**src/rtl/idex_pkg.sv**
```systemverilog
// Shared types for the ID/EX pipeline register: occupancy states, width defaults and payload bundle.
// Payload fields are sized to the supported maximum; the stage zero-extends into them.
package idex_pkg;

  localparam int unsigned AddrWDef  = 32;
  localparam int unsigned DataWDef  = 32;
  localparam int unsigned RegWDef   = 5;
  localparam int unsigned InstrWDef = 32;
  localparam int unsigned CntWDef   = 16;

  localparam int unsigned AddrWMax  = 64;
  localparam int unsigned DataWMax  = 64;
  localparam int unsigned RegWMax   = 8;
  localparam int unsigned InstrWMax = 64;

  localparam logic [InstrWMax-1:0] Nop = '0;

  typedef enum logic [1:0] {
    StEmpty = 2'd0,
    StOne   = 2'd1,
    StTwo   = 2'd2
  } state_e;

  typedef struct packed {
    logic [AddrWMax-1:0]  addr;
    logic [DataWMax-1:0]  rd1;
    logic [DataWMax-1:0]  rd2;
    logic [DataWMax-1:0]  imm;
    logic [RegWMax-1:0]   wreg;
    logic [InstrWMax-1:0] instr;
  } payload_t;

endpackage

```
**src/rtl/sat_counter.sv**
```systemverilog
// Saturating up-counter: increments on inc, sticks at all-ones.
module sat_counter #(
  parameter int unsigned CNT_W = 16
) (
  input  logic             clk,
  input  logic             reset,
  input  logic             inc,
  output logic [CNT_W-1:0] count
);

  logic [CNT_W-1:0] count_q, count_d;

  always_comb begin
    count_d = count_q;
    if (inc && (count_q != '1)) begin
      count_d = count_q + 1'b1;
    end
  end

  always_ff @(posedge clk or negedge reset) begin
    if (!reset) begin
      count_q <= '0;
    end else begin
      count_q <= count_d;
    end
  end

  assign count = count_q;

endmodule

```
**src/rtl/idex_stage.sv**
```systemverilog
// ID/EX pipeline register built as a two-entry skid buffer with flush and a stall counter.
// Handshake outputs are flops so nothing on the input side reaches them combinationally.
module idex_stage
  import idex_pkg::*;
#(
  parameter int unsigned ADDR_W  = AddrWDef,
  parameter int unsigned DATA_W  = DataWDef,
  parameter int unsigned REG_W   = RegWDef,
  parameter int unsigned INSTR_W = InstrWDef,
  parameter int unsigned CNT_W   = CntWDef
) (
  input  logic               clk,
  input  logic               reset,
  input  logic               in_valid,
  output logic               in_ready,
  input  logic [ADDR_W-1:0]  addressin,
  input  logic [DATA_W-1:0]  regdata1in,
  input  logic [DATA_W-1:0]  regdata2in,
  input  logic [DATA_W-1:0]  signextendedin,
  input  logic [REG_W-1:0]   writeregin,
  input  logic [INSTR_W-1:0] instructionin,
  input  logic               flush,
  output logic               out_valid,
  input  logic               out_ready,
  output logic [ADDR_W-1:0]  addressout,
  output logic [DATA_W-1:0]  regdata1out,
  output logic [DATA_W-1:0]  regdata2out,
  output logic [DATA_W-1:0]  signextendedout,
  output logic [REG_W-1:0]   writeregout,
  output logic [INSTR_W-1:0] instructionout,
  output logic [CNT_W-1:0]   stall_cnt
);

  state_e   state_q, state_d;
  payload_t main_q, main_d;
  payload_t skid_q, skid_d;
  payload_t pl_in;
  logic     out_valid_q, out_valid_d;
  logic     in_ready_q, in_ready_d;
  logic     in_fire, out_fire;

  always_comb begin
    pl_in       = '0;
    pl_in.addr  = AddrWMax'(addressin);
    pl_in.rd1   = DataWMax'(regdata1in);
    pl_in.rd2   = DataWMax'(regdata2in);
    pl_in.imm   = DataWMax'(signextendedin);
    pl_in.wreg  = RegWMax'(writeregin);
    pl_in.instr = InstrWMax'(instructionin);
  end

  assign in_fire  = in_valid & in_ready_q;
  assign out_fire = out_valid_q & out_ready;

  always_comb begin
    state_d = state_q;
    main_d  = main_q;
    skid_d  = skid_q;
    unique case (state_q)
      StEmpty: begin
        if (in_fire) begin
          main_d  = pl_in;
          state_d = StOne;
        end
      end
      StOne: begin
        if (in_fire && out_fire) begin
          main_d = pl_in;
        end else if (in_fire) begin
          skid_d  = pl_in;
          state_d = StTwo;
        end else if (out_fire) begin
          state_d = StEmpty;
        end
      end
      StTwo: begin
        if (out_fire) begin
          main_d  = skid_q;
          state_d = StOne;
        end
      end
      default: state_d = StEmpty;
    endcase
    // Squash wins over any handshake in the same cycle.
    if (flush) begin
      state_d      = StEmpty;
      main_d       = '0;
      main_d.instr = Nop;
      skid_d       = '0;
    end
    out_valid_d = (state_d != StEmpty);
    in_ready_d  = (state_d != StTwo);
  end

  always_ff @(posedge clk or negedge reset) begin
    if (!reset) begin
      state_q     <= StEmpty;
      main_q      <= '0;
      skid_q      <= '0;
      out_valid_q <= 1'b0;
      in_ready_q  <= 1'b1;
    end else begin
      state_q     <= state_d;
      main_q      <= main_d;
      skid_q      <= skid_d;
      out_valid_q <= out_valid_d;
      in_ready_q  <= in_ready_d;
    end
  end

  sat_counter #(
    .CNT_W (CNT_W)
  ) u_stall_cnt (
    .clk   (clk),
    .reset (reset),
    .inc   (out_valid_q & ~out_ready),
    .count (stall_cnt)
  );

  assign in_ready        = in_ready_q;
  assign out_valid       = out_valid_q;
  assign addressout      = main_q.addr[ADDR_W-1:0];
  assign regdata1out     = main_q.rd1[DATA_W-1:0];
  assign regdata2out     = main_q.rd2[DATA_W-1:0];
  assign signextendedout = main_q.imm[DATA_W-1:0];
  assign writeregout     = main_q.wreg[REG_W-1:0];
  assign instructionout  = main_q.instr[INSTR_W-1:0];

  // Upper payload bits beyond the configured widths are always zero.
  logic unused_main;
  assign unused_main = ^main_q;

endmodule

```
**config.mk**
```make
export PLATFORM = asap7
export DESIGN_NAME = idex_stage
export DESIGN_NICKNAME = d
export VERILOG_FILES = /design/src/rtl/idex_pkg.sv /design/src/rtl/sat_counter.sv /design/src/rtl/idex_stage.sv
export SDC_FILE = /design/constraint.sdc
export NUM_CORES = 1
export LEC_CHECK = 0
export ABC_AREA = 1
export BUFFER_PORTS_ARGS = -buffer_cell BUFx2_ASAP7_75t_R
export CAP_MARGIN = 5
export CORE_AREA = 0.5 0.5 23.7 23.9
export CORNER = TC
export CTS_CLUSTER_DIAMETER = 30
export DETAILED_ROUTE_END_ITERATION = 10
export DIE_AREA = 0 0 24.2 24.4
export HOLD_SLACK_MARGIN = 3.0
export PLACE_DENSITY = 0.8
export SYNTH_ARGS = -nofsm -noshare
export SYNTH_HDL_FRONTEND = slang
export SYNTH_SLANG_ARGS = --single-unit
```
**constraint.sdc**
```tcl
# times in ps, capacitances in fF
create_clock -name clk -period 391 [get_ports clk]
set_input_delay 78.2 -clock clk [delete_from_list [all_inputs] [get_ports clk]]
set_output_delay 78.2 -clock clk [all_outputs]
set_load 0.5 [all_outputs]
```
Yosys cells after proc, flatten, opt, wreduce, memory -nomap -nowiden
Cells that the tools add are included.
- word-level logic and storage cells: 53
- register bits after elaboration: 481
- equal/unequal tests: 8
- add/sub/neg operators: 1
- reduce and logical (&&, ||, !) cells: 9
- bitwise logic cells: 4
- muxes and demuxes: 15
- operators with widths (operator ; count):
    2-to-1 mux 296 bit ; 7
    one-hot mux 296 bit (3 select lines) ; 1
    adder 16 x 1 -> 16 bit (second input constant) ; 1
    != test 16 bit (second input constant) ; 1
    2-to-1 mux 2 bit ; 6
    != test 3 bit (second input constant) ; 3
    one-hot mux 2 bit (3 select lines) ; 1
    nonzero test 2 bit ; 3
    != test 2 bit (second input constant) ; 2
    AND reduction 4 bit ; 1
    nonzero test 4 bit ; 1
    AND 1 bit ; 3
    AND reduction 3 bit ; 1
    equality test 2 x 1 -> 1 bit (second input constant) ; 1
    equality test 2 bit (second input constant) ; 1
    logical AND 1 bit ; 2
    logical NOT 2 bit ; 1
    NOT 1 bit ; 1

Depth between registers and ports, before layout
Gate-level depths: netlist of the first run.
- depth in word-level cells: 7
- mapped depth: 9

Modules after synthesis
A second synthesis of the first run with hierarchy kept.
- cells, all modules: 2474
- area total of the unflattened synthesis: 332.453 um^2
- by module, submodules not included (module ; cells an instance ; area an instance (um^2) ; instances):
    idex_stage ; 2350 ; 315.744 ; 1
    sat_counter ; 124 ; 16.709 ; 1

Worst setup path after synthesis of the first run
OpenSTA, ideal clock, no wires.
- kind: in2reg
- start point: in in_valid
- end point: reg skid_q[268] (netlist bit)
- path slack: 105.3 ps
- setup time: 26.8 ps
- data arrival time: 258.9 ps
- stages on the path: 8
- cells stage by stage: INVx1 -> NOR2x1 -> AND3x1 -> AND2x2 -> BUFx2 -> BUFx2 -> NAND2x1 -> OAI21x1
- longest elaborated chain between the ends: 4
- RTL lines (element ; RTL line ; text):
    start, declared ; idex_stage.sv:14 ; input logic in_valid,
    AND 1 bit * ; idex_stage.sv:52 ; assign in_fire = in_valid & in_ready_q;
    logical AND 1 bit ; idex_stage.sv:67 ; if (in_fire && out_fire) begin
    != test 2 bit (no source line) ; n/a ;
    AND reduction 3 bit (no source line) * ; n/a ;
    end signal, assigned ; idex_stage.sv:105 ; skid_q <= skid_d;
    end, declared ; idex_stage.sv:36 ; payload_t skid_q, skid_d;
Mark *: on every way between the ends. The rest lies on a longest branch, timed or not.
A chain may end at the register's enable or synchronous reset.

Worst setup path in the final report of the first run
- start point: reg state_q[1]
- end point: reg main_q, in the netlist regdata2out[0]
- longest elaborated chain between the ends: 3
- RTL lines (element ; RTL line ; text):
    start, declared ; idex_stage.sv:34 ; state_e state_q, state_d;
    start signal, assigned ; idex_stage.sv:97 ; state_q <= StEmpty;
    start signal, assigned ; idex_stage.sv:103 ; state_q <= state_d;
    equality test 2 x 1 -> 1 bit, or another cell as far along ; idex_stage.sv:59 ; unique case (state_q)
    != test 3 bit (no source line), or another cell as far along ; n/a ;
    AND reduction 4 bit (no source line) / 2-to-1 mux 296 bit (equally long branches) ; n/a ;
    end signal, assigned ; idex_stage.sv:104 ; main_q <= main_d;
    end, declared ; idex_stage.sv:35 ; payload_t main_q, main_d;
Parallel ways exist; a longest one is shown, timed or not.

==> results of run 1 <==
final timing paths:
check                                   to  cells after the start              from  slack, ps
setup / recovery            regdata2out[0]                      7        state_q[1]         28
hold / removal                   skid_q[4]                      3  instructionin[4]          7
setup reg to reg            regdata2out[0]                      7        state_q[1]         28
hold reg to reg                  skid_q[8]                      1         skid_q[8]         55
max in group asynchronous  regdata2out[27]                      3             reset        217
min in group asynchronous       skid_q[10]                      2             reset         12
sequential cells by signal (all words and copies together) (netlist names):
| register | count |
|---|---|
| skid_q | 165 |
| addressout | 32 |
| instructionout | 32 |
| regdata1out | 32 |
| regdata2out | 32 |
| signextendedout | 32 |
| u_stall_cnt.count | 16 |
| writeregout | 5 |
| state_q | 2 |
| in_ready | 1 |
| out_valid | 1 |
metrics by stage:
stage               total power [uW]  utilization, %  setup slack [ps]
floorplan                       1390               -               105
global placement                1600            57.4              55.7
detailed placement              1610            57.4              54.6
CTS                             2420            59.0              54.4
global route                    2490            59.1              25.3
finish                          2410            59.1              27.5
critical path, delay by kind of cell (launching register included):
kind | cells | cell delay (ps)
compound gates | 2 | 38
simple gates | 2 | 49
buf+inv | 3 | 114
flops | 1 | 83
cells in the final DEF (no fill, tap or decap):
cell type     instances
AND2x2                6
OAI21x1             479
NOR2x2                1
AND3x1                2
NAND3x1               3
NAND2x2              11
DFFASRHQNx1         350
NOR3x1                4
INVx6                 1
OR3x1                24
NAND2x1             362
XOR2x2                9
BUFx16f              18
INVx1               194
BUFx8                 7
BUFx24                1
TIEHIx1             350
BUFx3                25
CKINVDCx6p67          1
AOI21x1               6
NOR2x1               35
BUFx2               354
INVx2                 1
AO21x1              172
BUFx6f               21
INVx3                 3
AO21x2                1
BUFx10               13
timing repair:
action | CTS | global route
hold buffers | 1 | 1
hold endpoints to repair | 3 | 1
setup endpoints to repair | 0 | 0
cells by family after synthesis:
group / count (synthesis) / synth area share [%]
compound gates: 658 / 27.0
simple gates: 448 / 15.2
flops: 350 / 50.0
buf+inv: 326 / 7.17
xor+xnor: 9 / 0.544
other cells: 1 / 0.0165
routing by layer:
metal / vias up / GRT usage [%] / part of all wire (%)
M5: 0 / 2.47 / 3.6
M4: 218 / 3.63 / 13
M1: 6698 / - / -
M7: - / 0 / 0
M3: 1321 / 23.3 / 50
M6: 0 / 0 / 0
M2: 10200 / 26.9 / 33
power by group through the flow:
stage	Sequential [uW]	Combinational (uW)	Clock [uW]
6_report	918	671	825
5_1_grt	923	709	862
4_1_cts	919	672	831
3_5_place_dp	937	669	0
3_3_place_gp	934	662	0
2_1_floorplan	928	462	0
area by class of cell:
class / count / area (um2)
clock buffer: 32 / 8.33
clock inverter: 4 / 0.569
fill: 2614 / 220
inverter: 196 / 8.66
multi-input combinational: 1115 / 114
sequential: 350 / 133
tap: 172 / 5.02
tie: 350 / 15.3
timing repair buffer: 407 / 32.8
==> impl.org, run 1 <==
** Outcome
- The run finished with clean final reports.

** GRT
- For this run, the total global-route usage over all layers was measured as between 10% and 20%.
- Wire length of the first global-routing pass :: about 9 mm
- Pin count of the biggest net entering global routing :: ~110
- Via count of the first global-routing pass :: ~17000
- Final global-route overflow total :: 0

** Detailed routing
- After detailed routing, the M3 layer carries approximately 2.8 mm of wire.
- Routed M4 length :: between 700 and 800 um
- Number of detailed-routing iterations run before antenna repair :: 4
- Total Routed Length :: between 5 and 6 mm
- After the first detailed-routing iteration, the DRC count stood at about 410.
- After detailed routing, the average wire length per cell comes to between 2 and 2.5 um.
- Via-to-Cell Ratio :: between 7 and 8
- Total via count after detailed routing :: between 15000 and 20000
- In this run the remaining antenna-violating nets after routing total 0.
- The detailed router put a total of about 1.9 mm of wire on M2.
- For this run, design rule violations remaining after detail routing come to 0.

** Synth
- Avg Inst Size Synth :: around 0.15 um2
- In the synthesized netlist the async set-or-reset flop fraction comes to 100%.
- Post-synthesis instance total :: roughly 1800
- The netlist uses 22 different library cells.
- Sequential elements use around 50% of the synthesized area.
- The biggest area contributor in the post-synthesis netlist is DFFASRHQNx1.
- For this run, the number of Yosys warnings is 1.
- The commonest cells after synthesis are OAI21x1, NAND2x1, DFFASRHQNx1, INVx1, AO21x1.
- Post-synthesis sequential element count :: 350
- Area of the mapped netlist :: around 270 um2
- For this run, the leading register cell type out of synthesis is DFFASRHQNx1.
- Most common cell in the synthesized netlist :: OAI21x1
- By area the synthesized netlist is led by DFFASRHQNx1, OAI21x1, NAND2x1, AO21x1, INVx1.
- The top cell type by area accounts for approximately half of the synthesized area.

** Clock tree
- Clock tree synthesis selected as its root buffer the cell BUFx8.
- Gates resized during post-CTS repair numbered 0.
- Clock insertion delay at the later pin of the skew report :: 92 ps
- Clock sink count :: 350
- Max H-tree Level :: 1
- CTS max path bufs :: 3
- CTS clk-pin slew, worst paths :: between 15 and 20 ps
- TritonCTS Buffers :: 20
- TritonCTS clock tree :: done
- After clock tree synthesis, the setup repair step added 0 buffers.

** Timing
- The clock period could shrink to about 360 ps.
- The worst pin sits at a relative slew slack of a little under a fifth.
- RSZ-0062 raised after global routing :: false
- Final Max Slew Viols :: 0
- Accumulated negative setup slack :: 0 ps
- Slew at the pin closest to its max-slew limit :: approximately 260 ps
- Post-Route Hold Slack :: ~7 ps
- The worst path uses between 90% and 100% of the clock period.
- Fmax :: roughly 2800 MHz
- On the final layout, the worst clock skew is ~9.9 ps.
- Setup violations remaining at the end of the flow were counted as 0.
- Count of endpoints failing hold in the final timing report :: 0

** Setup path
- Highest net fanout along the worst path :: 57
- For the worst setup path, the data arrival time is between 400 and 500 ps.
- On the critical path, the stage with the largest delay is an instance of DFFASRHQNx1.
- Critical path endpoint category :: register
- Crit start category :: register
- CP peak stage delay :: about 83 ps
- Traced cell by cell, the critical path runs through NOR2x2 > BUFx6f > INVx1 > BUFx3 > NAND2x1 > AO21x1 > OAI21x1.
- Critical path type :: register to register
- STA puts the critical path data required time at 456 ps.

** Finish
- Final layout net count :: roughly 2600
- Compared with the post-synthesis result, the final layout area differs by 19.5%.
- Filler-free cell count of the finished design :: about 2600
- 0 antenna diodes ended up in the layout.
- Final cell area excluding filler cells :: around 320 um2
- Ratio of cells with drive above 1 in the final layout :: between 10% and 20%

** Floorplanning
- Measured along the x axis, the die boundary spans 24.2 um.
- Total die area :: about 590 um2
- The floorplan has 86 rows.
- 353 I/O pins were placed.
- Chip Height :: approximately 24 um
- Core Region :: 537 um2
- For this configuration, the core starts out at a cell density of about half.

** Power
- Net switching is 35.4% of the power.
- In this run, the clock network consumes 34.2% of the power.
- Maximum ir drop on the vdd rail :: 3.43 mV
- Registers are responsible for approximately 38% of the overall power.
- The analysis attributes to cell leakage a power of 0.215 uW.
- Internal power comes to roughly 1600 uW.
- Combinational logic burns between 20% and 30% of the power.
- Dividing total power by cell area gives a power density of roughly 7600 nW/um2.
- Net Sw Power :: roughly 850 uW

** Place
- Counting tap cells, the placed design contains a total of roughly 2600 instances.
- The count of buffers added on input and output ports is about 350.
- Total placed instance area :: between 300 and 400 um2
- Post-detail-place hpwl :: ~4 mm
- Routability Congestion :: roughly 0.57

** Job
- Max-capacitance violation count :: 0

** Worst hold path
- In this run the worst hold path is classified as input pin to register.
(Power assumes the default switching activity.)
==> run 2: changes to the inputs <==
Settings changed: ABC_AREA 1 to unset, CORE_AREA 0.5 0.5 23.7 23.9 to 0.5 0.5 25 25.2, DIE_AREA 0 0 24.2 24.4 to 0 0 25.5 25.7, PLACE_DENSITY 0.8 to 0.79.
==> run 2 against run 1 <==
Synthesized cell count up 11%; worst hold slack better by 3.0 ps; highest routed layer is now M6; area after synthesis up 11%; clock skew down 0.29 ps; die area up 11%; sequential share of layout area down 2.7 points; non-clock buffer count up 4; maximum frequency down 0.12%; design area up 6.8%.
==> impl.org, run 2 <==
** Outcome
- Result of the run :: completed

** Finish
- Ratio of cells with drive above 1 in the final layout :: 37.3% (+18 points)
- Synth-to-layout area growth :: 14.7%
- The number of nets at the end of the flow came to 2713 (+3.9%).
- Top reg by flops :: skid_q
- The share of the core filled with cells in the final layout was 56.5% (-2.6 points).
- Leaving out fill and tap cells, the most frequent cell in the layout is BUFx2.
- Top library cells by usage in the layout, fill and taps aside :: BUFx2, DFFASRHQNx1, TIEHIx1, INVx1, AO21x1
- The number of diodes added for antenna fixing is 0 (unchanged).
- Flip-flop count of the largest register, all copies and words added :: 165 (unchanged)

** Synth
- Post-synthesis instance total :: 1983 (+11%)
- Number of warnings reported in the yosys synthesis log :: 1 (unchanged)
- The number of distinct library cells after synthesis came to 29 (+32%).
- The share of the synthesized area in the top cell type was 44.9% (-5.1 points).
- The share of async-settable or async-resettable flops after synthesis is 100% (unchanged).
- The mean instance size in the synthesized netlist is 0.149 um2 (+0.60%).
- Area of the mapped netlist :: 295 um2 (+11%)
- The post-synthesis register bit count came to 350 (unchanged).
- Sorting the synthesized cells by how often they occur yields DFFASRHQNx1, INVx1, AO21x1, OA211x2, AND3x1.
- For this run, the leading register cell type out of synthesis is DFFASRHQNx1.
- Largest cells by area after synthesis :: DFFASRHQNx1, AO211x2, OA211x2, AO21x1, INVx1
- The synthesized design spends more area on one cell type than any other, namely DFFASRHQNx1.
- Most common cell in the synthesized netlist :: DFFASRHQNx1
- The sequential fraction of the synthesis area came to 44.9% (-5.1 points).

** Floorplanning
- Initial core utilization :: 49.2% (-0.19 points)
- Total die area :: 655 um2 (+11%)
- Number of standard-cell rows in the floorplan :: 91 (+5.8%)
- Die X :: 25.5 um (+5.4%)
- The floorplan die height was 25.7 um (+5.3%).
- Number of ports placed on the die boundary :: 353 (unchanged)
- Core Region :: 600 um2 (+12%)

** Setup path
- The endpoint identified for the worst register-to-register timing path is instructionout[10].
- In this run the critical register-to-register path is launched from out_valid.
- Highest net fanout along the worst path :: 61 (+7.0%)
- Data arrival time of the critical path :: 435 ps (+6 ps)
- STA classifies the critical path endpoint as a register.
- The most critical setup path has its startpoint at out_valid.
- Critical path endpoint :: instructionout[10]
- The endpoint required time on the critical path came to 462 ps (+6 ps).
- Setup slack, reg-to-reg :: 27 ps (about the same)
- The worst setup path is launched from a register.
- Critical path type :: register to register
- The length in cells of the worst reg-to-reg path came to 5 (-2).

** Detailed routing
- Routed M4 length :: 1.07 mm (+43%)
- Total Routed Length :: 7.17 mm (+29%)
- The routed length on M2 came to 2.32 mm (+25%).
- Number of detailed-routing iterations run before antenna repair :: 4 (unchanged)
- The count of routing violations after the opening detailed-route iteration came to 572 (+39%).
- The total via count after detailed routing came to 22300 (+21%).
- The number of nets with antenna violations after detailed routing is 0 (unchanged).
- The number of vias per cell after detailed routing was 8.15 (+16%).
- The DRC violation count after routing is 0 (unchanged).
- The detail-routed net length per standard cell is 2.62 um (+23%).
- The routed wire length on M3 came to 3.47 mm (+26%).

** Power
- Net Sw Frac :: 34.6% (-0.86 points)
- Static Leakage :: 0.230 uW (+7.3%)
- Power share of the combinational group :: 34.1% (+6.3 points)
- The power per cell area is 7800 nW/um2 (+2.5%).
- Net Sw Power :: 913 uW (+6.8%)
- The worst IR drop on VDD is 3.65 mV (+6.4%).
- The clock power share was 29.7% (-4.5 points).
- The sequential cell fraction of total power was 36.2% (-1.8 points).
- The cell-internal power is 1730 uW (+11%).

** Timing
- The final worst clock skew was 9.64 ps (-0.294 ps).
- The worst slack on hold paths came to 10.1 ps (+2.96 ps).
- Slew HR :: 26.6% (+8.2 points)
- The achievable frequency is 2750 MHz (-0.12%).
- The shortest clock period the worst path allows after layout is 364 ps (+0.426 ps).
- Setup repair after global routing left no endpoint under its margin.
- Accumulated negative setup slack :: 0 ps (unchanged)
- Final Max Slew Viols :: 0 (unchanged)
- Final period utilization :: 93.1% (+0.11 points)
- The worst-margin pin slew is 235 ps (-26.4 ps).
- The final number of setup-violating endpoints was 0 (unchanged).
- Count of endpoints failing hold in the final timing report :: 0 (unchanged)

** Clock tree
- Clock sink count :: 350 (unchanged)
- CTS max path bufs :: 3 (unchanged)
- CTS clk-pin slew, worst paths :: 18 ps (about the same)
- The H-tree depth came to 1 (unchanged).
- The tree is rooted in a BUFx8.
- The number of buffers inserted during clock tree synthesis came to 20 (unchanged).
- The post-CTS setup repair buffer count is 0 (unchanged).
- TritonCTS built the clock tree.
- Clock insertion delay at the later pin of the skew report :: 93 ps (about the same)

** Place
- Post-detail-place hpwl :: 4.50 mm (+13%)
- Routability Congestion :: 0.579 (+2.3%)
- The total of buffers placed on input and output ports came to 352 (unchanged).

** Job
- Max-capacitance violation count :: 0 (unchanged)

** GRT
- Pin count of the biggest net entering global routing :: 117 (+2.6%)
- Global-route usage over all layers :: 12.9% (+1.4 points)
- Via count of the first global-routing pass :: 20500 (+20%)
- The total overflow reported by the global router is 0 (unchanged).
- Wire length of the first global-routing pass :: 11.1 mm (+25%)

** Worst hold path
- The path class of the tightest hold or removal check is input pin to async pin.
==> run 2: changes by cell type after synthesis, sizes merged, moves of 27 or more <==
cell | before | now
INV | 196 | 352
OA211 | 0 | 330
OAI21 | 479 | 0
AO21 | 173 | 334
BUF | 130 | 222
AO211 | 0 | 165
NAND2 | 373 | 4
AND3 | 2 | 172
NOR2 | 36 | 9
==> run 2: layout make-up <==
| class | instances | area [um2] |
|---|---|---|
| Fill cell | 2849 | 261 |
| Tie cell | 350 | 15.3 |
| Sequential cell | 350 | 133 |
| Inverter | 352 | 15.6 |
| Tap cell | 182 | 5.31 |
| Timing Repair Buffer | 411 | 33.8 |
| Clock buffer | 26 | 7.13 |
| Multi-Input combinational cell | 1058 | 128 |
| Clock inverter | 9 | 0.816 |
==> run 2: routing by layer <==
| layer | up-vias | share of wire, % | global-route usage (%) |
|---|---|---|---|
| M2 | 12200 | 32 | 30.7 |
| M6 | 0 | 0.014 | 0 |
| M1 | 7700 | - | - |
| M3 | 2107 | 48 | 25.7 |
| M5 | 6 | 4.2 | 3.32 |
| M4 | 301 | 15 | 3.84 |
| M7 | - | 0 | 0 |
==> run 2: cell families after synthesis <==
group / count (synthesis) / synth area share [%]
XOR/XNOR: 10 / 0.578
flip-flops: 350 / 44.9
AND/OR/NAND/NOR: 206 / 6.24
buffers and inverters: 574 / 11.7
other: 1 / 0.0148
AO/OA/AOI/OAI: 842 / 36.5
==> run 2: how the worst min path moves through the flow <==
stage / startpoint / end / slack, ps / depth (start not counted)
2_1_floorplan: reset / in_ready / 52 / 0
6_report: reset / skid_q[204] / 10 / 2
5_1_grt: reset / skid_q[206] / 8 / 2
3_3_place_gp: u_stall_cnt.count[12] / u_stall_cnt.count[12] / 61 / 1
3_5_place_dp: u_stall_cnt.count[12] / u_stall_cnt.count[12] / 61 / 1
4_1_cts: reset / skid_q[204] / 11 / 2
==> run 2: power by group through the flow <==
stage               Sequential, uW  Clock (uW)  Combinational [uW]
finish                         956         784                 902
floorplan                      965           0                 690
detailed placement             975           0                 893
CTS                            958         785                 897
global placement               973           0                 882
global route                   963         815                 944
==> run 2: stage by stage <==
stage	total power, uW	instances	worst slack (ps)	cell area, um2
global route	2720	2738	30.7	339
global placement	1850	2701	56.6	331
floorplan	1660	2332	119	311
detailed placement	1870	2701	48.7	331
finish	2640	2738	27.1	339
CTS	2640	2738	50.2	339
==> run 2: critical path, stage by stage (launching register included) <==
cell and delay, ps:
DFFASRHQNx1 86, INVx4 25, AO21x2 37, BUFx6f 45, AO211x2 65, OA211x2 27
==> run 2: what timing repair did <==
| action | in CTS | in global routing |
|---|---|---|
| hold buffers | 2 | 0 |
| hold endpoints to repair | 32 | 0 |
| gates resized for setup | 0 | 0 |
==> run 3: changes to the inputs <==
Settings changed: MAX_ROUTING_LAYER set to M5.
==> run 3 against run 2 <==
Combinational power about the same; routed wire length about the same; cell count up 0.51%; via count down 0.60%; critical path depth unchanged; non-clock buffer count up 15; maximum frequency up 2.4%; clock-buffer cell count up 3; critical path type unchanged; power about the same; critical endpoint is now signextendedout[3]; sequential share of layout area down 0.10 points; highest routed layer is now M5.
==> impl.org, run 3 (synthesis gave the netlist of run 2 again) <==
** Outcome
- The run finished with clean final reports.

** Setup path
- The slowest stage of the critical path is the DFFASRHQNx1 cell.
- Critical path endpoint category :: register
- The length in cells of the worst reg-to-reg path was 5 (unchanged).
- The signal on the critical path passes through INVx4 > AO21x2 > BUFx10 > AO211x2 > OA211x2.
- The arrival time at the worst endpoint is 426 ps (-9 ps).
- The worst setup slack for register-to-register paths came to 36 ps (+8 ps).
- In this run the critical register-to-register path is captured at signextendedout[3].
- Data required time at the worst endpoint :: 462 ps (about the same)
- STA classifies the critical path startpoint as a register.
- The biggest cell delay along the critical path was 86 ps (about the same).
- The maximum net fanout on the critical path came to 44 (-28%).
- Family of cells with the greatest summed delay on the critical path :: compound AO/OA/AOI/OAI gates
- Critical path type :: register to register
- The critical path buffer and inverter count came to 2 (unchanged).
- Critical R2R Launch :: out_valid

** GRT
- Global-route usage over all layers :: 16.6% (+3.7 points)
- Via count of the first global-routing pass :: 20500 (-0.33%)
- The total overflow reported by the global router came to 0 (unchanged).
- Wire length of the first global-routing pass :: 11.0 mm (-0.85%)
- Pin count of the biggest net entering global routing :: 169 (+44%)

** Timing
- The worst slack on hold paths came to 12.9 ps (+2.81 ps).
- Total setup violations reported at the end of the flow :: 0 (unchanged)
- Fmax :: 2810 MHz (+2.4%)
- The aggregate negative setup slack is 0 ps (unchanged).
- The hold violation count in the final report is 0 (unchanged).
- Minimum clock period :: 355 ps (-8.42 ps)
- Slew at the pin closest to its max-slew limit :: 220 ps (-14.7 ps)
- The final worst clock skew came to 9.89 ps (+0.257 ps).
- Slew HR :: 31.2% (+4.6 points)
- RSZ-0062 raised after global routing :: false
- The final number of max-transition violations came to 0 (unchanged).
- The final worst-path cycle share came to 90.9% (-2.2 points).

** Floorplanning
- The number of primary I/O pins came to 353 (unchanged).
- The number of placement rows was 91 (unchanged).
- Total die area :: 655 um2 (unchanged)
- The floorplan die height came to 25.7 um (unchanged).
- The initial core utilization came to 49.2% (unchanged).
- The die span in x was 25.5 um (unchanged).
- Core Region :: 600 um2 (unchanged)

** Clock tree
- The number of buffers inserted during clock tree synthesis is 20 (unchanged).
- CTS Root Buffer Type :: BUFx8
- The insertion delay to the later sink of the worst-skew pair came to 94 ps (about the same).
- TritonCTS built the clock tree.
- The number of sinks handled by clock tree synthesis came to 350 (unchanged).
- Hold-fix buffers at CTS :: 2 (unchanged)
- CTS clk-pin slew, worst paths :: 18 ps (about the same)
- The post-CTS setup repair buffer count is 0 (unchanged).
- The number of buffers on the longest clock path is 3 (unchanged).
- The H-tree depth was 1 (unchanged).
- The post-cts gate resize count is 0 (unchanged).

** Power
- The total net switching power is 900 uW (-1.4%).
- Power share of the combinational group :: 34.2% (about the same)
- The worst IR drop on VDD was 3.26 mV (-11%).
- The sequential cell fraction of total power was 36.1% (about the same).
- The cell-internal power is 1740 uW (+0.87%).
- Static Leakage :: 0.231 uW (+0.30%)
- The proportion of total power due to net switching is 34.0% (-0.51 points).
- Share of total power in the clock network :: 29.6% (about the same)
- Power per standard cell area :: 7790 nW/um2 (-0.17%)

** Place
- The cell total after placement is 2716 (+0.56%).
- The final weighted congestion in routability-driven placement was 0.625 (+7.8%).
- The total of buffers placed on input and output ports came to 352 (unchanged).
- Post-detail-place hpwl :: 4.65 mm (+3.3%)
- The area after detailed placement was 331 um2 (+0.20%).

** Detailed routing
- The iteration count of the initial detailed-routing pass was 6 (+2).
- The number of vias per cell after detailed routing came to 8.06 (-1.1%).
- Number of remaining DRC errors :: 0 (unchanged)
- The routed length on M2 was 2.42 mm (+4.0%).
- Total via count after detailed routing :: 22200 (-0.60%)
- The detail-routed net length per standard cell came to 2.61 um (-0.41%).
- Routed M4 length :: 1.05 mm (-2.5%)
- The number of nets with antenna violations after detailed routing came to 0 (unchanged).
- The count of routing violations after the opening detailed-route iteration is 643 (+12%).
- The total wire length after detailed routing is 7.17 mm (about the same).
- M3 routed wirelength :: 3.43 mm (-1.1%)

** Job
- Max-capacitance violation count :: 0 (unchanged)

** Finish
- Final cell area excluding filler cells :: 340 um2 (+0.27%)
- The share of the core filled with cells in the final layout was 56.6% (+0.15 points).
- Ratio of cells with drive above 1 in the final layout :: 37.7% (+0.34 points)
- Antenna cell count :: 0 (unchanged)
- The top cell types in the final layout, fill and taps aside, are BUFx2, DFFASRHQNx1, TIEHIx1, INVx1, AO21x1.
- Flip-flop count of the largest register, all copies and words added :: 165 (unchanged)
- Synth-to-layout area growth :: 15.0%
- Most frequent standard cell in the layout excluding fill and tap cells :: BUFx2
- Top reg by flops :: skid_q
- The filler-free cell count of the finished design came to 2752 (+0.51%).
- The number of nets at the end of the flow was 2728 (+0.55%).

** Worst hold path
- In this run the worst hold path is classified as input pin to async pin.
[run 3: changes by cell type in the layout (fill, tap and decap cells not counted), sizes merged]
cell,delta
BUF,+18
INV,-5
CKINVDC,+1
[run 3: power by group through the flow]
stage	registers (uW)	clock network, uW	logic, uW
2_1_floorplan	965	0	690
4_1_cts	957	786	900
3_3_place_gp	972	0	884
3_5_place_dp	975	0	895
5_1_grt	962	816	944
6_report	956	784	905
[run 3: stage by stage]
| stage | setup WS, ps | power, uW |
|---|---|---|
| floorplan | 119 | 1660 |
| global route | 43.9 | 2720 |
| CTS | 50.6 | 2640 |
| detailed placement | 48.8 | 1870 |
| global placement | 52.5 | 1860 |
| finish | 35.5 | 2650 |
[run 3: worst register-to-register path: cells and delay by family, from the launching register on]
| family | cells | stage delay, ps |
|---|---|---|
| compound gates | 3 | 181 |
| flops | 1 | 86 |
| buf+inv | 2 | 67 |
[run 3: worst max path at each step]
stage,start,to,slack (ps),depth (start not counted)
6_report,out_valid,signextendedout[3],36,5
5_1_grt,out_valid,addressout[26],44,5
4_1_cts,out_valid,addressout[26],51,5
3_5_place_dp,out_ready,addressout[26],49,5
3_3_place_gp,out_ready,instructionout[25],52,5
2_1_floorplan,out_ready,addressout[0],119,6
[run 3: per-layer routing]
metal | vias up | share of wire, % | GRT usage, %
M7 | - | 0 | -
M2 | 12100 | 34 | 31.5
M5 | 0 | 4.0 | 3.16
M4 | 257 | 15 | 3.33
M6 | 0 | 0 | -
M3 | 2076 | 48 | 25.0
M1 | 7731 | - | -
[run 3: layout make-up]
class | count | area, um2
fill | 2801 | 260
inverter | 352 | 15.6
tie | 350 | 15.3
tap | 182 | 5.31
multi-input combinational | 1058 | 128
clock inverter | 5 | 0.627
sequential | 350 | 133
timing repair buffer | 426 | 34.5
clock buffer | 29 | 7.55
